Note: the PDK is modified. The flow below ran on IHP SG13G2 with a modified .lib file, in which the cells' delays, pin capacitances and power were randomly rescaled. The results are therefore not those of the original IHP SG13G2. The other PDK files (.lef, .gds, wire RC) are unchanged.

==> src/rtl/seg7_pkg.sv <==
// Shared 7-segment definitions used by both the encoder and the frame decoder,
// so both directions of the link work from one code table.
package seg7_pkg;

    localparam int DIGIT_W = 4;

    // Active-low segment codes: bit7 = DP (kept off, i.e. 1), bits6:0 = g..a.
    localparam logic [7:0] SEG_0     = 8'hC0;
    localparam logic [7:0] SEG_1     = 8'hF9;
    localparam logic [7:0] SEG_2     = 8'hA4;
    localparam logic [7:0] SEG_3     = 8'hB0;
    localparam logic [7:0] SEG_4     = 8'h99;
    localparam logic [7:0] SEG_5     = 8'h92;
    localparam logic [7:0] SEG_6     = 8'h82;
    localparam logic [7:0] SEG_7     = 8'hF8;
    localparam logic [7:0] SEG_8     = 8'h80;
    localparam logic [7:0] SEG_9     = 8'h90;
    localparam logic [7:0] SEG_BLANK = 8'hFF;

    // One decoded beat as held in the stage-1 register.
    typedef struct packed {
        logic [DIGIT_W-1:0] digit;
        logic               is_digit;
        logic               is_blank;
        logic               is_illegal;
        logic               last;
    } beat_t;

endpackage

==> src/rtl/seg7_pattern_decode.sv <==
// Combinational classifier: segment code -> decimal digit plus class flags.
// Exactly one of is_digit / is_blank / is_illegal is set for every code.
module seg7_pattern_decode
    import seg7_pkg::*;
(
    input  logic [7:0]         seg,
    output logic [DIGIT_W-1:0] digit,
    output logic               is_digit,
    output logic               is_blank,
    output logic               is_illegal
);

    // Table lookup of the ten digit patterns and the blank pattern.
    always_comb begin
        // NOTE: every output gets a default before the case so no path leaves
        // a signal unassigned, which would otherwise infer a latch.
        digit      = '0;
        is_digit   = 1'b1;
        is_blank   = 1'b0;
        is_illegal = 1'b0;
        case (seg)
            SEG_0:     digit = 4'd0;
            SEG_1:     digit = 4'd1;
            SEG_2:     digit = 4'd2;
            SEG_3:     digit = 4'd3;
            SEG_4:     digit = 4'd4;
            SEG_5:     digit = 4'd5;
            SEG_6:     digit = 4'd6;
            SEG_7:     digit = 4'd7;
            SEG_8:     digit = 4'd8;
            SEG_9:     digit = 4'd9;
            SEG_BLANK: begin
                is_digit = 1'b0;
                is_blank = 1'b1;
            end
            // Anything else, including every code with the DP segment lit.
            default: begin
                is_digit   = 1'b0;
                is_illegal = 1'b1;
            end
        endcase
    end

endmodule

==> src/rtl/seg7_frame_decoder.sv <==
// Receive side of the 7-segment link: decodes a stream of segment codes
// (most significant digit first) into one binary value per frame.
// Pipeline: stage-1 decode register -> accumulator (emits a finished-frame
// register) -> held output register. A held, unaccepted result freezes all
// stages and drops in_ready.
module seg7_frame_decoder
    import seg7_pkg::*;
#(
    parameter int NDIGITS = 3,
    parameter int OUT_W   = 10
) (
    input  logic             clk,
    input  logic             rst,
    input  logic             in_valid,
    output logic             in_ready,
    input  logic [7:0]       in_seg,
    input  logic             in_last,
    output logic             out_valid,
    input  logic             out_ready,
    output logic [OUT_W-1:0] out_value,
    output logic [1:0]       out_ndigits,
    output logic             out_error
);

    logic stall;

    // Decoder outputs for the beat currently on the input.
    logic [DIGIT_W-1:0] dec_digit;
    logic               dec_is_digit;
    logic               dec_is_blank;
    logic               dec_is_illegal;

    // Stage 1.
    logic  s1_valid;
    beat_t s1;

    // Accumulator state for the frame in progress.
    logic [OUT_W-1:0] acc;
    logic [1:0]       cnt;
    logic             err;

    // Accumulator state after folding in the stage-1 entry.
    logic [OUT_W-1:0] acc_upd;
    logic [1:0]       cnt_upd;
    logic             err_upd;

    // Finished frame waiting to move into the output register.
    logic             frm_valid;
    logic [OUT_W-1:0] frm_value;
    logic [1:0]       frm_ndigits;
    logic             frm_error;

    // The only reason to stop is a result the consumer has not taken yet;
    // in_ready never looks at in_valid.
    assign stall    = out_valid & ~out_ready;
    assign in_ready = ~stall;

    seg7_pattern_decode u_decode (
        .seg        (in_seg),
        .digit      (dec_digit),
        .is_digit   (dec_is_digit),
        .is_blank   (dec_is_blank),
        .is_illegal (dec_is_illegal)
    );

    // Stage 1: capture the decoded beat whenever one is accepted.
    always_ff @(posedge clk or posedge rst) begin
        // NOTE: state registers use non-blocking assignments so every stage
        // samples the pre-edge value of the stage before it.
        if (rst) begin
            s1_valid <= 1'b0;
            s1       <= '0;
        end else if (!stall) begin
            s1_valid <= in_valid;
            if (in_valid) begin
                s1.digit      <= dec_digit;
                s1.is_digit   <= dec_is_digit;
                s1.is_blank   <= dec_is_blank;
                s1.is_illegal <= dec_is_illegal;
                s1.last       <= in_last;
            end
        end
    end

    // Fold the stage-1 entry into the running frame: digits shift in while
    // there is room, surplus digits and illegal codes only raise the error.
    always_comb begin
        acc_upd = acc;
        cnt_upd = cnt;
        err_upd = err;
        if (s1_valid) begin
            if (s1.is_digit) begin
                if (cnt < 2'(NDIGITS)) begin
                    acc_upd = OUT_W'(acc * OUT_W'(10)) + OUT_W'(s1.digit);
                    cnt_upd = cnt + 2'd1;
                end else begin
                    err_upd = 1'b1;
                end
            end else if (s1.is_illegal) begin
                err_upd = 1'b1;
            end
        end
    end

    // Stage 2: advance the accumulator; on the last beat hand the frame off
    // and start the next one from zero in the same cycle.
    always_ff @(posedge clk or posedge rst) begin
        if (rst) begin
            acc         <= '0;
            cnt         <= '0;
            err         <= 1'b0;
            frm_valid   <= 1'b0;
            frm_value   <= '0;
            frm_ndigits <= '0;
            frm_error   <= 1'b0;
        end else if (!stall) begin
            frm_valid <= s1_valid & s1.last;
            if (s1_valid && s1.last) begin
                frm_value   <= acc_upd;
                frm_ndigits <= cnt_upd;
                frm_error   <= err_upd;
                acc         <= '0;
                cnt         <= '0;
                err         <= 1'b0;
            end else begin
                acc <= acc_upd;
                cnt <= cnt_upd;
                err <= err_upd;
            end
        end
    end

    // Output register: load a finished frame, or retire the current result
    // once taken. Frozen while the consumer holds off.
    always_ff @(posedge clk or posedge rst) begin
        if (rst) begin
            out_valid   <= 1'b0;
            out_value   <= '0;
            out_ndigits <= '0;
            out_error   <= 1'b0;
        end else if (!stall) begin
            if (frm_valid) begin
                out_valid   <= 1'b1;
                out_value   <= frm_value;
                out_ndigits <= frm_ndigits;
                out_error   <= frm_error;
            end else begin
                out_valid <= 1'b0;
            end
        end
    end

endmodule

==> config.mk <==
export PLATFORM = ihp-sg13g2
export DESIGN_NAME = seg7_frame_decoder
export DESIGN_NICKNAME = d
export VERILOG_FILES = /design/src/rtl/seg7_pkg.sv /design/src/rtl/seg7_pattern_decode.sv /design/src/rtl/seg7_frame_decoder.sv
export SDC_FILE = /design/constraint.sdc
export NUM_CORES = 1
export LEC_CHECK = 0
export CAP_MARGIN = 20
export CORE_ASPECT_RATIO = 1.25
export CORE_MARGIN = 25
export CORE_UTILIZATION = 60
export CTS_CLUSTER_DIAMETER = 30
export DETAILED_ROUTE_END_ITERATION = 8
export DONT_BUFFER_PORTS = 1
export GPL_ROUTABILITY_DRIVEN = 0
export LIB_FILES = /design/modified/sg13g2_stdcell_typ_1p20V_25C.lib
export PLACE_DENSITY_LB_ADDON = 0.2
export SLEW_MARGIN = 5
export SYNTH_ARGS = -nofsm -noshare
export SYNTH_HDL_FRONTEND = slang
export SYNTH_SLANG_ARGS = --single-unit
==> constraint.sdc <==
create_clock -name clk -period 2.7 [get_ports clk]
set_clock_uncertainty 0.05 [all_clocks]
set_input_delay 0.27 -clock clk [delete_from_list [all_inputs] [get_ports clk]]
set_output_delay 0.27 -clock clk [all_outputs]
set_load 0.05 [all_outputs]
==> ihp-sg13g2_excerpts/config.mk <==
# Some lines of ihp-sg13g2/config.mk
# A value set with ?= is a default, which the design's own settings replace.
export DONT_USE_CELLS += \
sg13g2_lgcp_1 \
sg13g2_sighold \
sg13g2_slgcp_1 \
sg13g2_dfrbp_2
export MIN_ROUTING_LAYER    ?= Metal2
export MAX_ROUTING_LAYER    ?= Metal5
==> ihp-sg13g2_excerpts/tech.lef <==
# Some lines of ihp-sg13g2/lef/sg13g2_tech.lef
LAYER Metal1
  TYPE ROUTING ;
  DIRECTION HORIZONTAL ;
  PITCH 0.42 ;
  WIDTH 0.16 ;
END Metal1
LAYER Metal2
  TYPE ROUTING ;
  DIRECTION VERTICAL ;
  PITCH 0.48 ;
  WIDTH 0.20 ;
END Metal2
LAYER Metal3
  TYPE ROUTING ;
  DIRECTION HORIZONTAL ;
  PITCH 0.42 ;
  WIDTH 0.20 ;
END Metal3
LAYER Metal4
  TYPE ROUTING ;
  DIRECTION VERTICAL ;
  PITCH 0.48 ;
  WIDTH 0.20 ;
END Metal4
LAYER Metal5
  TYPE ROUTING ;
  DIRECTION HORIZONTAL ;
  PITCH 0.42 ;
  WIDTH 0.20 ;
END Metal5
# Some lines of ihp-sg13g2/lef/sg13g2_stdcell.lef
SITE CoreSite
  CLASS CORE ;
  SIZE 0.48 BY 3.78 ;
END CoreSite
==> ihp-sg13g2_excerpts/setRC.tcl <==
# Some lines of ihp-sg13g2/setRC.tcl
# kohm/um and pF/um, for estimates until the routed wires are extracted.
set_layer_rc -layer Metal2 -resistance 2.53519E-03 -capacitance 1.69121E-04
set_layer_rc -layer Metal3 -resistance 1.54329E-03 -capacitance 1.82832E-04
set_layer_rc -layer Metal4 -resistance 6.31424E-04 -capacitance 1.66454E-04
set_layer_rc -layer Metal5 -resistance 6.84051E-04 -capacitance 8.57431E-05
set_wire_rc -signal -resistance 2.07259E-03 -capacitance 1.73072E-04
set_wire_rc -clock -resistance 2.48603E-03 -capacitance 1.44812E-04
==> ihp-sg13g2_excerpts/modified/cells.lib <==
/* modified .lib: these are not the original PDK's values */
/* Excerpt of the modified library that the flow read. Cells: for some kinds of gate, the type with
   the most total area after synthesis of run 1. Some cells of the worst setup path after layout of
   run 1 are included. Delay tables are given for some arcs of that path, cut to the rows and
   columns near its slews and loads. Where several tables fit an arc's edges, the slowest sets its
   delay; tables that set no delay on this path are left out. Further tables are examples, with
   their first few index points only. Everything else is left out. */
/* /design/modified/sg13g2_stdcell_typ_1p20V_25C.lib (modified) */
library (sg13g2_stdcell_typ_1p20V_25C) {
  delay_model : table_lookup;
  capacitive_load_unit (1,pf);
  leakage_power_unit : "1pW";
  time_unit : "1ns";
  voltage_unit : "1V";
  nom_voltage : 1.2;
  power_lut_template (POWER_7x7ds1) {
    variable_1 : input_transition_time;
    variable_2 : total_output_net_capacitance;
  }
  lu_table_template (TIMING_DELAY_7x7ds1) {
    variable_1 : input_net_transition;
    variable_2 : total_output_net_capacitance;
  }
  power_lut_template (passive_POWER_7x1ds1) {
    variable_1 : input_transition_time;
  }
  cell (sg13g2_a21oi_1) {
    area : 9.072;
    cell_leakage_power : 48.0803;
    pin (Y) {
      direction : "output";
      function : "!((A1*A2)+B1)";
      max_capacitance : 0.3;
    }
    pin (A1) {
      direction : "input";
      capacitance : 0.00331531;
      rise_capacitance : 0.00328451;
      fall_capacitance : 0.00334611;
    }
    pin (A2) {
      direction : "input";
      capacitance : 0.00335444;
      rise_capacitance : 0.0034054;
      fall_capacitance : 0.00330348;
    }
    pin (B1) {
      direction : "input";
      capacitance : 0.00316612;
      rise_capacitance : 0.00324368;
      fall_capacitance : 0.00308857;
    }
  }
  cell (sg13g2_a22oi_1) {
    area : 10.8486;
    pin (Y) {
      direction : "output";
      function : "!((A1*A2)+(B1*B2))";
      max_capacitance : 0.3;
      timing () {
        related_pin : "A1";
        timing_sense : negative_unate;
        timing_type : combinational;
        when : "(A2 * B1)";
        cell_fall (TIMING_DELAY_7x7ds1) {
          index_1 ("0.0186, 0.0966");
          index_2 ("0.001, 0.0234, 0.039");
          values ( \
            "0.0382604, 0.120116, 0.175312", \
            "0.0654341, 0.15627, 0.211823" \
          );
        }
      }
    }
    pin (A1) {
      direction : "input";
      capacitance : 0.00341397;
      rise_capacitance : 0.00338863;
      fall_capacitance : 0.00343932;
    }
    pin (A2) {
      direction : "input";
      capacitance : 0.00340526;
      rise_capacitance : 0.00346177;
      fall_capacitance : 0.00334876;
    }
    pin (B1) {
      direction : "input";
      capacitance : 0.00334166;
      rise_capacitance : 0.00349256;
      fall_capacitance : 0.00319077;
    }
    pin (B2) {
      direction : "input";
      capacitance : 0.00331693;
      rise_capacitance : 0.00338667;
      fall_capacitance : 0.0032472;
    }
  }
  cell (sg13g2_and2_1) {
    area : 9.072;
    cell_leakage_power : 82.566;
    pin (X) {
      direction : "output";
      function : "(A*B)";
      max_capacitance : 0.3;
      timing () {
        related_pin : "A";
        timing_sense : positive_unate;
        timing_type : combinational;
        cell_fall (TIMING_DELAY_7x7ds1) {
          index_1 ("0.0186, 0.0966, 0.174");
          index_2 ("0.001, 0.0234");
          values ( \
            "0.0513063, 0.102191", \
            "0.0818431, 0.133997", \
            "0.100876, 0.154488" \
          );
        }
      }
    }
    pin (A) {
      direction : "input";
      capacitance : 0.00266969;
      rise_capacitance : 0.00267159;
      fall_capacitance : 0.00266778;
    }
    pin (B) {
      direction : "input";
      capacitance : 0.00266293;
      rise_capacitance : 0.00271897;
      fall_capacitance : 0.00260688;
    }
  }
  cell (sg13g2_buf_1) {
    area : 7.2576;
    cell_leakage_power : 65.087;
    pin (X) {
      direction : "output";
      function : "A";
      max_capacitance : 0.3;
      timing () {
        related_pin : "A";
        timing_sense : positive_unate;
        timing_type : combinational;
        cell_rise (TIMING_DELAY_7x7ds1) {
          index_1 ("0.0186, 0.0966");
          index_2 ("0.001, 0.0234, 0.039");
          values ( \
            "0.0367787, 0.0853331, 0.117579", \
            "0.061401, 0.110429, 0.142727" \
          );
        }
      }
    }
    pin (A) {
      direction : "input";
      capacitance : 0.00305558;
      rise_capacitance : 0.00309519;
      fall_capacitance : 0.00301597;
    }
  }
  cell (sg13g2_dfrbpq_1) {
    area : 48.9888;
    cell_leakage_power : 255.258;
    pin (Q) {
      direction : "output";
      function : "IQ";
      max_capacitance : 0.3;
      timing () {
        related_pin : "CLK";
        timing_sense : non_unate;
        timing_type : rising_edge;
        cell_rise (TIMING_DELAY_7x7ds1) {
          index_1 ("0.0186, 0.0966, 0.174");
          index_2 ("0.001, 0.0234, 0.039");
          values ( \
            "0.181322, 0.257005, 0.307252", \
            "0.224904, 0.301254, 0.351635", \
            "0.25468, 0.33089, 0.381258" \
          );
        }
      }
    }
    pin (CLK) {
      direction : "input";
      capacitance : 0.00293586;
      rise_capacitance : 0.00314751;
      fall_capacitance : 0.00268893;
      internal_power () {
        rise_power (passive_POWER_7x1ds1) {
          index_1 ("0.0186, 0.0966, 0.174");
          values ( \
            "0.0109363, 0.0105539, 0.01058" \
          );
        }
      }
    }
    pin (D) {
      direction : "input";
      capacitance : 0.0015048;
      rise_capacitance : 0.0014941;
      fall_capacitance : 0.0015155;
    }
    pin (RESET_B) {
      direction : "input";
      capacitance : 0.00539186;
      rise_capacitance : 0.00540239;
      fall_capacitance : 0.00538308;
    }
    ff (IQ,IQN) {
      clear : "RESET_B'";
      clocked_on : "CLK";
      next_state : "D";
    }
  }
  cell (sg13g2_inv_1) {
    area : 5.4432;
    cell_leakage_power : 23.3112;
    pin (Y) {
      direction : "output";
      function : "!(A)";
      max_capacitance : 0.3;
      timing () {
        related_pin : "A";
        timing_sense : negative_unate;
        timing_type : combinational;
        cell_rise (TIMING_DELAY_7x7ds1) {
          index_1 ("0.0186, 0.0966, 0.174");
          index_2 ("0.001, 0.0234, 0.039");
          values ( \
            "0.0187139, 0.0772562, 0.116605", \
            "0.0362484, 0.115915, 0.156831", \
            "0.045008, 0.146537, 0.192226" \
          );
        }
      }
    }
    pin (A) {
      direction : "input";
      capacitance : 0.00346961;
      rise_capacitance : 0.00353223;
      fall_capacitance : 0.00340701;
    }
  }
  cell (sg13g2_mux2_1) {
    area : 18.144;
    cell_leakage_power : 147.803;
    pin (X) {
      direction : "output";
      function : "(!S*A0)+(S*A1)";
      max_capacitance : 0.3;
      timing () {
        related_pin : "A0";
        timing_sense : positive_unate;
        timing_type : combinational;
        cell_rise (TIMING_DELAY_7x7ds1) {
          index_1 ("0.0186, 0.0966, 0.174");
          index_2 ("0.001, 0.0234");
          values ( \
            "0.0513233, 0.0972002", \
            "0.0743939, 0.120487", \
            "0.0900933, 0.136767" \
          );
        }
      }
      internal_power () {
        related_pin : "S";
        rise_power (POWER_7x7ds1) {
          index_1 ("0.0186, 0.0966, 0.174");
          index_2 ("0.001, 0.0234");
          values ( \
            "0.0149767, 0.0156047", \
            "0.014826, 0.0154221", \
            "0.0147745, 0.0152538" \
          );
        }
      }
    }
    pin (A0) {
      direction : "input";
      capacitance : 0.00289177;
      rise_capacitance : 0.00293593;
      fall_capacitance : 0.0028476;
    }
    pin (A1) {
      direction : "input";
      capacitance : 0.00299999;
      rise_capacitance : 0.00304398;
      fall_capacitance : 0.00295601;
    }
    pin (S) {
      direction : "input";
      capacitance : 0.00525232;
      rise_capacitance : 0.00530045;
      fall_capacitance : 0.00520419;
    }
  }
  cell (sg13g2_nand2_1) {
    area : 7.2576;
    cell_leakage_power : 56.8719;
    pin (Y) {
      direction : "output";
      function : "!(A*B)";
      max_capacitance : 0.3;
      timing () {
        related_pin : "A";
        timing_sense : negative_unate;
        timing_type : combinational;
        cell_rise (TIMING_DELAY_7x7ds1) {
          index_1 ("0.0186, 0.0966");
          index_2 ("0.001, 0.0234, 0.039");
          values ( \
            "0.0136308, 0.0521162, 0.0780576", \
            "0.0262234, 0.0777078, 0.104575" \
          );
        }
      }
      internal_power () {
        related_pin : "B";
        rise_power (POWER_7x7ds1) {
          index_1 ("0.0186, 0.0966");
          index_2 ("0.001, 0.0234, 0.039");
          values ( \
            "0.00314577, 0.0033837, 0.00334389", \
            "0.00289975, 0.00316417, 0.00317255" \
          );
        }
      }
    }
    pin (A) {
      direction : "input";
      capacitance : 0.00291479;
      rise_capacitance : 0.00295692;
      fall_capacitance : 0.00287266;
    }
    pin (B) {
      direction : "input";
      capacitance : 0.0030079;
      rise_capacitance : 0.00312699;
      fall_capacitance : 0.0028888;
    }
  }
  cell (sg13g2_nor2_1) {
    area : 7.2576;
    cell_leakage_power : 49.7541;
    pin (Y) {
      direction : "output";
      function : "!(A+B)";
      max_capacitance : 0.3;
      timing () {
        related_pin : "A";
        timing_sense : negative_unate;
        timing_type : combinational;
        cell_rise (TIMING_DELAY_7x7ds1) {
          index_1 ("0.0186, 0.0966");
          index_2 ("0.001, 0.0234");
          values ( \
            "0.0381726, 0.157354", \
            "0.0597056, 0.185676" \
          );
        }
      }
    }
    pin (A) {
      direction : "input";
      capacitance : 0.00334475;
      rise_capacitance : 0.0033134;
      fall_capacitance : 0.0033761;
    }
    pin (B) {
      direction : "input";
      capacitance : 0.00321097;
      rise_capacitance : 0.00329205;
      fall_capacitance : 0.00312987;
    }
  }
  cell (sg13g2_o21ai_1) {
    area : 9.072;
    cell_leakage_power : 50.656;
    pin (Y) {
      direction : "output";
      function : "!((A1+A2)*B1)";
      max_capacitance : 0.3;
      timing () {
        related_pin : "A2";
        timing_sense : negative_unate;
        timing_type : combinational;
        cell_rise (TIMING_DELAY_7x7ds1) {
          index_1 ("0.0186, 0.0966, 0.174");
          index_2 ("0.001, 0.0234");
          values ( \
            "0.0497112, 0.183909", \
            "0.0747128, 0.214193", \
            "0.0922607, 0.243776" \
          );
        }
      }
    }
    pin (A1) {
      direction : "input";
      capacitance : 0.003911;
      rise_capacitance : 0.00401845;
      fall_capacitance : 0.00380355;
    }
    pin (A2) {
      direction : "input";
      capacitance : 0.0038751;
      rise_capacitance : 0.00409195;
      fall_capacitance : 0.00365825;
    }
    pin (B1) {
      direction : "input";
      capacitance : 0.00372317;
      rise_capacitance : 0.00382756;
      fall_capacitance : 0.00361878;
    }
  }
  cell (sg13g2_or3_1) {
    area : 12.7008;
    cell_leakage_power : 45.1115;
    pin (X) {
      direction : "output";
      function : "(A+B+C)";
      max_capacitance : 0.3;
      timing () {
        related_pin : "B";
        timing_sense : positive_unate;
        timing_type : combinational;
        cell_rise (TIMING_DELAY_7x7ds1) {
          index_1 ("0.0966, 0.174");
          index_2 ("0.001, 0.0234");
          values ( \
            "0.10387, 0.173226", \
            "0.130322, 0.200996" \
          );
        }
      }
    }
    pin (A) {
      direction : "input";
      capacitance : 0.00243858;
      rise_capacitance : 0.00244852;
      fall_capacitance : 0.00242864;
    }
    pin (B) {
      direction : "input";
      capacitance : 0.00237597;
      rise_capacitance : 0.00241052;
      fall_capacitance : 0.00234143;
    }
    pin (C) {
      direction : "input";
      capacitance : 0.0022589;
      rise_capacitance : 0.00234943;
      fall_capacitance : 0.00216837;
    }
  }
  cell (sg13g2_xnor2_1) {
    area : 14.5152;
    cell_leakage_power : 149.971;
    pin (Y) {
      direction : "output";
      function : "!(A^B)";
      max_capacitance : 0.3;
      timing () {
        related_pin : "A";
        timing_sense : non_unate;
        timing_type : combinational;
        cell_fall (TIMING_DELAY_7x7ds1) {
          index_1 ("0.0966, 0.174, 0.3294");
          index_2 ("0.001, 0.0234, 0.039");
          values ( \
            "0.0570958, 0.133594, 0.181885", \
            "0.0709969, 0.157181, 0.207366", \
            "0.0901934, 0.196228, 0.252154" \
          );
        }
      }
    }
    pin (A) {
      direction : "input";
      capacitance : 0.00601532;
      rise_capacitance : 0.00605083;
      fall_capacitance : 0.0059798;
    }
    pin (B) {
      direction : "input";
      capacitance : 0.00544449;
      rise_capacitance : 0.00546728;
      fall_capacitance : 0.0054217;
    }
  }
}
(results with the modified .lib)
# Word level (Yosys, flattened, before mapping)
# Cells that the tools add are included.
[word_totals]
romBits = 0
ff_bits = 49
memories = 0
out_inout_bits = 15
mem_bits_rw = 0
latchBits = 0
input_bits = 13
word_cells = 58
[classes]
multipliers = 1
eq_ne = 11
n_shift = 0
n_reduce_logical = 6
order_cmp = 1
n_mux = 17
bitwise = 4
add_sub_neg = 2
div_mod_pow = 0
[op_table]
columns = ["operator", "count"]
rows = [
  ["$eq A8 B8 Y1 const B", 11],
  ["$mux W10", 4],
  ["$pmux W4 S9", 1],
  ["$reduce_or A11 Y1", 1],
  ["$add A10 B4 Y10", 1],
  ["$mul A10 B3 Y9 const B", 1],
  ["$reduce_or A10 Y1", 1],
  ["$mux W1", 8],
  ["$mux W2", 4],
  ["$reduce_and A2 Y1", 3],
  ["$add A2 B1 Y2 const B", 1],
  ["$and A1 B1 Y1", 2],
  ["$lt A2 B2 Y1 const B", 1],
  ["$not A1 Y1", 2],
  ["$logic_and A1 B1 Y1", 1],
]

# Depth between registers and ports, before layout
# Gate-level depths: netlist of run 1.
[logic_depth]
word_depth = 6
mapped_depth = 10
mapped_depth_nobuf = 8

# By module
# A second synthesis of run 1 with hierarchy kept.
[hier_totals]
cells_unflattened = 346
area_unflattened_um2 = 5404.6
[by_module_without_submodules]
columns = ["mod", "seq_area_each_um2", "n_inst", "cells_each", "area_each_um2"]
rows = [
  ["seg7_frame_decoder", 2400.5, 1, 311, 5056.3],
  ["seg7_pattern_decode", 0.0, 1, 35, 348.3],
]

# Worst setup path before layout of run 1
# OpenSTA, ideal clock, no wires.
[synth_path]
kind = "flip-flop to flip-flop"
from = "register out_valid"
to = "register out_error"
path_slack_ns = 1.212
required_ns = 2.511
t_arrival_ns = 1.299
stages_incl_launch_ff = 7
setup_ns = 0.139
period_less_slack_ns = 1.488
path_buffers = 2
cell_sequence = "dfrbpq_1 > nor2b_1 > inv_1 > buf_1 > nand2_1 > buf_1 > mux2_1"
[synth_via]
elab_chain_cells = 3
[synth_lines]
columns = ["item", "line_no", "rtl"]
rows = [
  ["start: declaration", "seg7_frame_decoder.sv:18", "output logic out_valid,"],
  ["start signal: assignment", "seg7_frame_decoder.sv:137", "out_valid <= 1'b0;"],
  ["start signal: assignment", "seg7_frame_decoder.sv:143", "out_valid <= 1'b1;"],
  ["start signal: assignment", "seg7_frame_decoder.sv:148", "out_valid <= 1'b0;"],
  ["$and A1 B1 Y1", "seg7_frame_decoder.sv:55", "assign stall = out_valid & ~out_ready;"],
  ["$not A1 Y1 (no source line)", "n/a", ""],
  ["net in_ready", "seg7_frame_decoder.sv:15", "output logic in_ready,"],
  ["$reduce_and A2 Y1 (no source line)", "n/a", ""],
  ["end signal: assignment", "seg7_frame_decoder.sv:146", "out_error <= frm_error;"],
  ["end: declaration", "seg7_frame_decoder.sv:22", "output logic out_error"],
]
# The timed path passes the listed nets, and every way through them passes these cells.
# A chain may end at the register's enable or synchronous reset.

# Worst setup path in the final report of run 1
[layout_path]
from = "register acc[1]"
to = "register acc[9]"
[layout_via]
elab_chain_cells = 6
[layout_lines]
columns = ["item", "line_no", "rtl"]
rows = [
  ["start: declaration", "seg7_frame_decoder.sv:38", "logic [OUT_W-1:0] acc;"],
  ["start signal: assignment", "seg7_frame_decoder.sv:126", "acc <= acc_upd;"],
  ["$mul A10 B3 Y9", "seg7_frame_decoder.sv:94", "acc_upd = OUT_W'(acc * OUT_W'(10)) + OUT_W'(s1.digit);"],
  ["$add A10 B4 Y10", "seg7_frame_decoder.sv:94", ""],
  ["$mux W10", "seg7_frame_decoder.sv:93", "if (cnt < 2'(NDIGITS)) begin"],
  ["$mux W10", "seg7_frame_decoder.sv:92", "if (s1.is_digit) begin"],
  ["$mux W10", "seg7_frame_decoder.sv:91", "if (s1_valid) begin"],
  ["$mux W10", "seg7_frame_decoder.sv:118", "if (s1_valid && s1.last) begin"],
]
# No other way between the ends.

# The excerpt's cells in the synthesized netlist of run 1
[synth_cell_usage]
columns = ["cell", "count", "area_um2"]
rows = [
  ["dfrbpq_1", 49, 2400.5],
  ["mux2_1", 21, 381.0],
  ["nand2_1", 46, 333.8],
  ["o21ai_1", 36, 326.6],
  ["a21oi_1", 27, 244.9],
  ["xnor2_1", 15, 217.7],
  ["nor2_1", 19, 137.9],
  ["buf_1", 12, 87.1],
  ["inv_1", 16, 87.1],
  ["a22oi_1", 8, 86.8],
  ["and2_1", 9, 81.6],
  ["or3_1", 3, 38.1],
  ["types not in the excerpt (18)", 73, 783.8],
  ["all cells", 334, 5207.0],
]

# Worst setup path after layout of run 1, arc by arc
# Extracted parasitics: loads include the wires, and delays are computed at the effective capacitance, not at the whole load.
[layout_path_start]
kind = "flip-flop to flip-flop"
launch_clock_arrival_ns = 0.1728
[layout_arcs]
columns = ["cell", "pins", "edges", "input_wire_delay_ns", "input_slew_ns", "fanout", "output_load_pF", "cell_delay_ns", "t_out_ns"]
rows = [
  ["dfrbpq_1", "CLK -> Q", "rise -> rise", 0.0000, 0.0343, 4, 0.0178, 0.2468, 0.4196],
  ["buf_1", "A -> X", "rise -> rise", 0.0002, 0.0928, 6, 0.0265, 0.1154, 0.5352],
  ["buf_1", "A -> X", "rise -> rise", 0.0001, 0.0844, 5, 0.0188, 0.0964, 0.6317],
  ["buf_1", "A -> X", "rise -> rise", 0.0001, 0.0627, 8, 0.0344, 0.1219, 0.7537],
  ["or3_1", "B -> X", "rise -> rise", 0.0007, 0.1078, 2, 0.0084, 0.1306, 0.8850],
  ["a22oi_1", "A1 -> Y", "rise -> fall", 0.0001, 0.0468, 3, 0.0134, 0.0950, 0.9801],
  ["o21ai_1", "A2 -> Y", "fall -> rise", 0.0002, 0.0906, 2, 0.0115, 0.1381, 1.1183],
  ["xnor2_1", "A -> Y", "rise -> fall", 0.0001, 0.1267, 4, 0.0183, 0.1243, 1.2427],
  ["and2_1", "A -> X", "fall -> fall", 0.0001, 0.0958, 2, 0.0109, 0.1046, 1.3474],
  ["a221oi_1", "A1 -> Y", "fall -> rise", 0.0000, 0.0403, 3, 0.0138, 0.1978, 1.5453],
  ["xnor2_1", "A -> Y", "rise -> fall", 0.0001, 0.1995, 1, 0.0042, 0.0868, 1.6322],
  ["o21ai_1", "A2 -> Y", "fall -> rise", 0.0000, 0.0456, 1, 0.0019, 0.0636, 1.6958],
]
[layout_path_end]
t_arrival_ns = 1.6958
required_ns = 2.6795
path_slack_ns = 0.9837

(results with the modified .lib)
==> summary.md, run 1 <==
| Metric | Value |
|---|---|
| Status | complete, no violations |
| CP Max Fanout | 8 |
| PortBufs | 0 |
| Peak supply drop | 5.77 mV |
| Pleak | between 100 and 150 nW |
| IO Pins | 28 |
| Final hold violations | 0 |
| Avg Inst Size Synth | 15.6 sq um |
| Max-fanout violation count | 0 |
| Total Wirelength | around 8400 microns |
| Final period util | 0.636 |
| Longest Clk Path Bufs | 2 |
| # resized after CTS | 0 |
| GRT Total Usage | 0.0582 |
| Hold Path Class | in2reg |
| Ys flop type | dfrbpq_1 |
| Largest net degree at the start of global routing | 9 |
| Syn Nets | about 350 |
| Worst Setup Path Type | reg2reg |
| Die width | approximately 130 microns |
| Max Cap Viol | 0 |
| DR WL/cell | 23.1 microns |
| Htree depth | 3 |
| Die Height | about 150 microns |
| Pre-Repair DR Iteration Count | 4 |
| Crit start category | flop |
| Worst path arrival time | around 1700 ps |
| Clock latency on the worst-skew pair | 170 ps |
| Seq. cell area | between 0.002 and 0.0025 sq mm |
| Setup crit end kind | flop |
| Cells after Synth | between 300 and 400 |
| Tmin final | approximately 1700 ps |
| Worst slew pin tran | between 300 and 400 ps |
| Setup Total Neg Slack | 0 ps |
| Post-DP HPWL | around 6700 microns |
| Clk root buf | buf_4 |
| Commonest cells after routing, fill and taps aside | 49 x dfrbpq_1, 46 x nand2_1, 36 x o21ai_1, 36 x buf_1, 27 x a21oi_1 |
| Area of the multi-input gates | roughly 0.0026 sq mm |
| Area growth, synth to finish | 4.95% |
| Most common cell after layout, fill and taps aside | dfrbpq_1 |
| Initial Utilization | 0.618 |
| Design area | about 0.0055 sq mm |
| Diodes inserted | 0 |
| Vias in the first global route | about 2300 |
| Antenna violations before repair | 0 |
| Clock transition at path regs | approximately 40 ps |
| Worst EP required | approximately 2700 ps |
| Row cnt | 27 |
| Die Area | roughly 0.021 sq mm |
| Share of cells above drive strength 1 | 0.0275 |
| Yosys cell types | 30 |
| Post-CTS Hold Buffers | 0 |
| Synth Cell Area | approximately 0.0052 sq mm |
| First-pass GRT wire length | roughly 14000 microns |
| Rel. slew slack | 0.878 |
| Seq/Total Area, Yosys | 0.461 |
| Core Region | around 0.0084 sq mm |
| Synth Register Bits | 49 |
| Ys Warns | 1 |
| Final setup fails | 0 |
| Hold slack | roughly 140 ps |
| PwrDens | 552 mW/mm^2 |
| WL Metal3 | approximately 3600 microns |
| CTS sink cnt | just under 50 |
| # Taps | 0 |
| Post-route antenna net violation count | 0 |
| Cts bufs inserted | 9 |
| DR vias/cell | 6.42 |
| Via count | approximately 2300 |
| Final design utilization | 0.649 |
| WL Metal4 | approximately 300 microns |
| Wire length on Metal2 | about 4500 microns |
| RSZ-0062 raised after global routing | false |
| Slew Limit Fails | 0 |
| Placed instance area | between 0.005 and 0.006 sq mm |
| First DRT Iteration DRCs | 122 |
| Congestion Overflow GR | 0 |
| Post-CTS setup buffer count | 0 |
| Residual DRC count | 0 |
| CTS tree | done |
| Peak Freq | between 0.5 and 0.6 GHz |
| Fill cell count | a little over 400 |
| Nets@finish | between 300 and 400 |
-- cells in the mapped netlist (all sizes together), types with 8 or more instances --
cell type  number  area (sq um)
nand3          13           118
mux2           21           381
a22oi           8          86.8
buf            14           120
nand2          46           334
nor2           19           138
nor2b           9          81.6
nand2b          9          81.6
o21ai          36           327
inv            17          94.3
dfrbpq         49          2400
nand4          10           109
a21oi          27           245
xnor2          15           218
and2            9          81.6
-- path summary, 6_finish.rpt --
check | start | to | slack [ps] | cells past startpoint
setup / recovery | acc[1]$_DFFE_PP0N_ | acc[9]$_DFFE_PP0N_ | 980 | 11
hold / removal | in_last | s1[0]$_DFFE_PP0P_ | 140 | 1
setup reg to reg | acc[1]$_DFFE_PP0N_ | acc[9]$_DFFE_PP0N_ | 980 | 11
hold reg to reg | frm_ndigits[1]$_DFFE_PP0P_ | frm_ndigits[1]$_DFFE_PP0P_ | 250 | 2
max in group asynchronous | rst | acc[3]$_DFFE_PP0N_ | 1810 | 4
min in group asynchronous | rst | frm_ndigits[0]$_DFFE_PP0P_ | 270 | 1
-- worst max-delay path, stage by stage (launching register included) --
cell	delay, ps
dfrbpq_1	250
buf_1	120
buf_1	100
buf_1	120
or3_1	130
a22oi_1	100
o21ai_1	140
xnor2_1	120
and2_1	100
a221oi_1	200
xnor2_1	90
o21ai_1	60
-- kinds of logic after synthesis --
kind of cell	after synthesis	share of synthesized area
buffers and inverters	32	0.0439
DFF	49	0.461
xor gates and xnor gates	20	0.0558
AOI/OAI and AO/OA	78	0.145
and+or+nand+nor	134	0.222
muxes	21	0.0732
-- registers in the layout (all words and copies together) (netlist names) --
name         count
out_value       10
acc             10
out_valid        1
out_ndigits      2
frm_ndigits      2
out_error        1
cnt              2
s1_valid         1
frm_error        1
frm_value       10
err              1
s1               7
frm_valid        1
-- power by group --
part	switching (mW)	internal (mW)
Clock	0.162	0.253
Combinational	0.482	0.533
Sequential	0.255	1.33
-- through the flow --
stage / setup slack (ps) / instances / power (mW)
floorplan: 1210 / 334 / 2.43
global placement: 1100 / 348 / 2.59
detailed placement: 1010 / 348 / 2.61
CTS: 1000 / 364 / 3.03
global route: 794 / 364 / 3.18
finish: 984 / 364 / 3.01
-- metal layers --
| layer | global-route usage | vias to the layer above | share of wire |
|---|---|---|---|
| Metal1 | - | 1247 | - |
| Metal5 | 0 | - | 0 |
| Metal3 | 0.0869 | 52 | 0.43 |
| Metal2 | 0.152 | 1037 | 0.53 |
| Metal4 | 0.00179 | 0 | 0.035 |
-- layout make-up --
cell class,instances,share of cell area
clock buffer,16,0.0332
inverter,17,0.0173
multi-input combinational,253,0.472
sequential,49,0.439
timing repair buffer,29,0.0385
Power figures use the tool's default switching activity.
==> inputs of run 2 (changes only) <==
Clock period 2.7 ns to 1.6 ns, I/O delays scaled along.
(results with the modified .lib)
==> run 2 against run 1 <==
Net effect:
- worst setup slack worse by 840 ps
- maximum frequency rose by 18%
- worst hold slack worse by 110 ps
- combinational power increased by 73%
- die area stayed put
- first-iteration DRC count increased by 31%
- global-route usage is 0.29 points higher
- power rose by 71%
- wire length increased by 1.6%
- count of clock-buffer cells in the layout stayed put
- sequential cell count stayed put
- via count up 2.9%
- critical path type unchanged
==> summary.md, run 2 (synthesis results as in run 1) <==
| Metric | Value |
|---|---|
| Status | complete, no violations |
| Clk root buf | buf_4 |
| Via count | about 2400 |
| Clock transition at path regs | 40 ps |
| Max Cap Viol | 0 |
| Worst slew pin tran | 309 ps |
| Nets@finish | ~380 |
| CTS sink cnt | between 40 and 50 |
| Setup Total Neg Slack | 0 ps |
| Final setup fails | 0 |
| Rel. slew slack | 0.877 |
| Die Area | roughly 0.02 sq mm |
| Pre-Repair DR Iteration Count | 4 |
| Crit Reg-Reg Endpoint | acc[9]$_DFFE_PP0N_ |
| PortBufs | 0 |
| R2R depth | 10 |
| Area growth, synth to finish | 5.89% |
| Tmin final | between 1000 and 1500 ps |
| Slew Limit Fails | 0 |
| Crit start category | flop |
| Worst EP required | between 1500 and 2000 ps |
| Vias in the first global route | between 2000 and 2500 |
| Residual DRC count | 0 |
| Total Power | between 5 and 6 mW |
| Setup crit end kind | flop |
| CP startpoint | acc[1]$_DFFE_PP0N_ |
| Share of cells above drive strength 1 | 0.0351 |
| Worst Setup Path Type | reg2reg |
| CP Depth | 10 |
| CP Max Fanout | 6 |
| Longest Clk Path Bufs | 2 |
| Worst-path cell chain | buf_1 -> or2_1 -> nand3_1 -> and3_1 -> nor2_1 -> and2_1 -> a221oi_1 -> buf_2 -> xnor2_1 -> o21ai_1 |
| Most common cell after layout, fill and taps aside | dfrbpq_1 |
| Top delay family on crit path | simple AND/OR/NAND/NOR gates |
| CTS tree | done |
| Pleak | approximately 110 nW |
| Hold depth | 1 |
| Biggest regs | acc (10), frm_value (10), out_value (10) |
| Peak supply drop | between 4 and 5 mV |
| Commonest cells after routing, fill and taps aside | 48 x dfrbpq_1, 46 x nand2_1, 40 x buf_1 |
| Die Height | about 150 microns |
| R2r setup slk | between 100 and 150 ps |
| Largest net degree at the start of global routing | 9 |
| Post-DP HPWL | roughly 6800 microns |
| Row cnt | 27 |
| Post-CTS Hold Buffers | 0 |
| CP max-delay cell | dfrbpq_1 |
| First-pass GRT wire length | approximately 15000 microns |
| RSZ-0062 raised after global routing | false |
| Post-route antenna net violation count | 0 |
| Peak Freq | ~0.69 GHz |
| Final design utilization | 0.654 |
| Total Wirelength | about 8500 microns |
| Antenna violations before repair | 0 |
| Die width | roughly 130 microns |
| Diodes inserted | 0 |
| Buf+Inv Stages, Crit Path | 2 |
| Crit path to | acc[9]$_DFFE_PP0N_ |
| Worst path arrival time | roughly 1400 ps |
| Clock latency on the worst-skew pair | 170 ps |
| PwrDens | ~930 mW/mm^2 |
| Initial Utilization | 0.618 |
| Slowest stage delay, CP | between 200 and 300 ps |
| Crit Reg-Reg Startpoint | acc[1]$_DFFE_PP0N_ |
| DR WL/cell | roughly 23 microns |
| Final period util | 0.907 |
| DR vias/cell | between 6 and 7 |
| Final hold violations | 0 |
| Max-fanout violation count | 0 |
| Htree depth | 3 |
| # Taps | 0 |
| IO Pins | 28 |
| First DRT Iteration DRCs | 160 |
| Congestion Overflow GR | 0 |
| Hold Path Class | in2reg |
| Cts bufs inserted | 9 |
| Core Region | roughly 0.0084 sq mm |
| GRT Total Usage | 0.0612 |
## run 2: changes by cell type in the layout (fill, tap and decap cells not counted)
cell      change
buf_1         +4
buf_2         +2
dfrbpq_1      -1
dfrbpq_2      +1
## run 2: metrics by stage
step | hold WS, ps | instances | area (sq um) | worst slack [ps]
finish | 33.2 | 370 | 5510 | 149
global route | 18.1 | 370 | 5510 | 22.4
CTS | 23.7 | 369 | 5500 | 140
detailed placement | 215 | 353 | 5320 | 145
global placement | 215 | 353 | 5320 | 170
floorplan | 214 | 334 | 5210 | 112
## run 2: cell type report
| type | instances | area [sq um] |
|---|---|---|
| Timing Repair Buffer | 35 | 258 |
| Inverter | 17 | 94.3 |
| Fill cell | 442 | 2910 |
| Sequential cell | 49 | 2400 |
| Multi-Input combinational cell | 253 | 2580 |
| Clock buffer | 16 | 181 |
## run 2: worst min path at each step
stage	from	end	slack [ps]
global placement	in_last	s1[0]$_DFFE_PP0P_	210
CTS	in_last	s1[0]$_DFFE_PP0P_	20
finish	in_last	s1[0]$_DFFE_PP0P_	30
floorplan	in_last	s1[0]$_DFFE_PP0P_	210
detailed placement	in_last	s1[0]$_DFFE_PP0P_	210
global route	in_last	s1[0]$_DFFE_PP0P_	20
## run 2: layer usage
layer	track usage	vias to the layer above	wire, microns
Metal3	0.0890	63	3590
Metal2	0.164	1076	4660
Metal4	0	0	276
Metal1	-	1265	-
Metal5	0	-	0
## run 2: repair_timing
| item | CTS | global route |
|---|---|---|
| resized for setup | 0 | 1 |
| setup buffers | 0 | 1 |
| setup endpoints to repair | 0 | 1 |
## run 2: worst reg2reg max path, stage delays in order, from the launching register on
cell	delay, ps
dfrbpq_1	270
buf_1	100
or2_1	100
nand3_1	90
and3_1	140
nor2_1	160
and2_1	140
a221oi_1	70
buf_2	80
xnor2_1	70
o21ai_1	60
## run 2: where the power goes
| group | switching [mW] | total [mW] | internal, mW |
|---|---|---|---|
| Sequential | 0.429 | 2.67 | 2.25 |
| Combinational | 0.836 | 1.76 | 0.928 |
| Clock | 0.281 | 0.708 | 0.427 |
==> inputs of run 3 (changes only) <==
==> constraint.sdc (replaced) <==
create_clock -name clk -period 1.6 [get_ports clk]
set_clock_uncertainty 0.05 [all_clocks]
set_input_delay 0.08 -clock clk [delete_from_list [all_inputs] [get_ports clk]]
set_output_delay 0.08 -clock clk [all_outputs]
set_load 0.05 [all_outputs]
(results with the modified .lib)
==> run 3 against run 2 <==
Net effect:
- sequential cell count stayed put
- wire length is 0.29% higher
- sequential share of layout area is 0.58 points lower
- clock power hardly changed
- final area is 1.3% higher
- utilization is 0.84 points higher
- worst setup slack worse by 15 ps
- global-route usage is 0.088 points lower
- combinational power hardly changed
- non-clock buffer count is 3 higher
- count of clock-buffer cells in the layout stayed put
- first-iteration DRC count is 18% higher
==> summary.md, run 3 (synthesis results as in run 1) <==
| Metric | Value |
|---|---|
| Via count | 2366 |
| Commonest cells after routing, fill and taps aside | 49 x dfrbpq_1, 46 x nand2_1, 37 x buf_1 |
| Setup crit end kind | flop |
| Total Wirelength | 8550 microns |
| GRT Total Usage | 0.0603 |
| Congestion Overflow GR | 0 |
| DR WL/cell | around 23 microns |
| Cts bufs inserted | 9 |
| Final hold violations | 0 |
| Status | complete, no violations |
| Largest net degree at the start of global routing | 9 |
| Pleak | approximately 110 nW |
| CTS tree | done |
| Slew Limit Fails | 0 |
| Diodes inserted | 0 |
| Core Region | between 0.008 and 0.009 sq mm |
| Max-fanout violation count | 0 |
| CP max-delay cell | dfrbpq_1 |
| Worst-path cell chain | buf_1 -> a21o_1 -> a22oi_1 -> o21ai_1 -> xnor2_1 -> and2_1 -> a221oi_1 -> buf_2 -> xnor2_1 -> o21ai_1 |
| Clock transition at path regs | about 40 ps |
| R2r setup slk | around 130 ps |
| Total Power | 5.15 mW |
| Residual DRC count | 0 |
| Post-route antenna net violation count | 0 |
| Post-place setup slack | ~140 ps |
| Pre-Repair DR Iteration Count | 4 |
| Worst Setup Path Type | reg2reg |
| Top delay family on crit path | compound AO/OA/AOI/OAI gates |
| Clk root buf | buf_4 |
| Non-Filler Instances | approximately 370 |
| First DRT Iteration DRCs | around 190 |
| Crit start category | flop |
| Rel. slew slack | 0.871 |
| Tmin final | roughly 1500 ps |
| Peak supply drop | 8.69 mV |
| First-pass GRT wire length | between 10000 and 15000 microns |
| IO Pins | 28 |
| Htree depth | 3 |
| Row cnt | 27 |
| Worst EP required | between 1500 and 2000 ps |
| Buf+Inv Stages, Crit Path | 2 |
| Final period util | 0.917 |
| Switching Power | 1.55 mW |
| Antenna violations before repair | 0 |
| Vias in the first global route | about 2400 |
| DR vias/cell | approximately 6.3 |
| Area growth, synth to finish | 7.25% |
| Setup Total Neg Slack | 0 ps |
| Peak Freq | slightly below 0.7 GHz |
| Final setup fails | 0 |
| Max Cap Viol | 0 |
| CP Max Fanout | 7 |
| Worst setup margin | between 100 and 150 ps |
| CTS sink cnt | just under 50 |
| Most common cell after layout, fill and taps aside | dfrbpq_1 |
| Nets@finish | 381 |
| Die width | between 100 and 150 microns |
| Clock network fraction of total power | 0.138 |
| Clock latency on the worst-skew pair | roughly 170 ps |
| Post-DP HPWL | about 6600 microns |
| Die Height | approximately 150 microns |
| PortBufs | 0 |
| Hold Path Class | in2reg |
| Worst path arrival time | ~1500 ps |
| Pint | approximately 3.6 mW |
| Longest Clk Path Bufs | 2 |
| # Taps | 0 |
| PwrDens | 922 mW/mm^2 |
| Logic pwr share | 0.344 |
| Biggest regs | acc (10), frm_value (10), out_value (10) |
| Share of cells above drive strength 1 | 0.0375 |
| Initial Utilization | 0.618 |
| Die Area | 0.0206 sq mm |
| DP Cell Count | roughly 350 |
| Slowest stage delay, CP | 250 ps |
| Part of the power in registers | 0.518 |
| Worst slew pin tran | between 300 and 400 ps |
| Sw Ratio | 0.301 |
## run 3: changes by cell type in the layout (fill, tap and decap cells not counted), sizes merged
cell         previous run  this run
dlygate4sd3             0         5
buf                    51        49
## run 3: per-stage QoR
stage,instance area [sq um],utilization,hold slack (ps)
4_1_cts,5560,0.659,2.98
3_5_place_dp,5310,0.630,139
6_report,5580,0.663,28.6
2_1_floorplan,5210,-,134
5_1_grt,5580,0.663,23.5
3_3_place_gp,5310,0.630,134
## run 3: worst min-delay path: stages
cell	delay (ps)
nor2b_1	60
nand3_1	40
o21ai_1	40
## run 3: power groups by stage
stage | clock (mW) | sequential [mW] | combinational [mW]
after floorplan | 0 | 2.63 | 1.47
after global routing | 0.785 | 2.72 | 1.93
after CTS | 0.723 | 2.68 | 1.75
after detailed placement | 0 | 2.70 | 1.73
final | 0.709 | 2.67 | 1.77
after global placement | 0 | 2.68 | 1.71
## run 3: cell type report
class / instances / area, sq um
Timing Repair Buffer: 38 / 327
Clock buffer: 16 / 181
Multi-Input combinational cell: 253 / 2580
Inverter: 17 / 94.3
Fill cell: 438 / 2840
Sequential cell: 49 / 2400
## run 3: path summary, 6_finish.rpt
| kind | cells past startpoint | end | startpoint |
|---|---|---|---|
| max | 10 | acc[9]$_DFFE_PP0N_ | acc[4]$_DFFE_PP0N_ |
| min | 3 | s1[7]$_DFFE_PP0P_ | in_seg[2] |
| max reg2reg | 10 | acc[9]$_DFFE_PP0N_ | acc[4]$_DFFE_PP0N_ |
| min reg2reg | 2 | frm_value[7]$_DFFE_PP0P_ | frm_value[7]$_DFFE_PP0P_ |
| max in group asynchronous | 3 | frm_value[7]$_DFFE_PP0P_ | rst |
| min in group asynchronous | 1 | frm_ndigits[0]$_DFFE_PP0P_ | rst |
## run 3: per-layer routing
metal | up-vias | global-route usage | wire length, microns | part of all wire
Metal5 | - | 0 | 0 | 0
Metal4 | 0 | 0 | 90 | 0.011
Metal3 | 22 | 0.0878 | 3610 | 0.42
Metal2 | 1075 | 0.162 | 4850 | 0.57
Metal1 | 1269 | - | - | -
## run 3: what timing repair did
action / 4_1_cts / 5_1_grt
hold endpoints to repair: 4 / 1
hold buffers: 4 / 1
gates resized for setup: 0 / 1
setup buffers: 0 / 1
endpoints found under the setup margin: 0 / 1
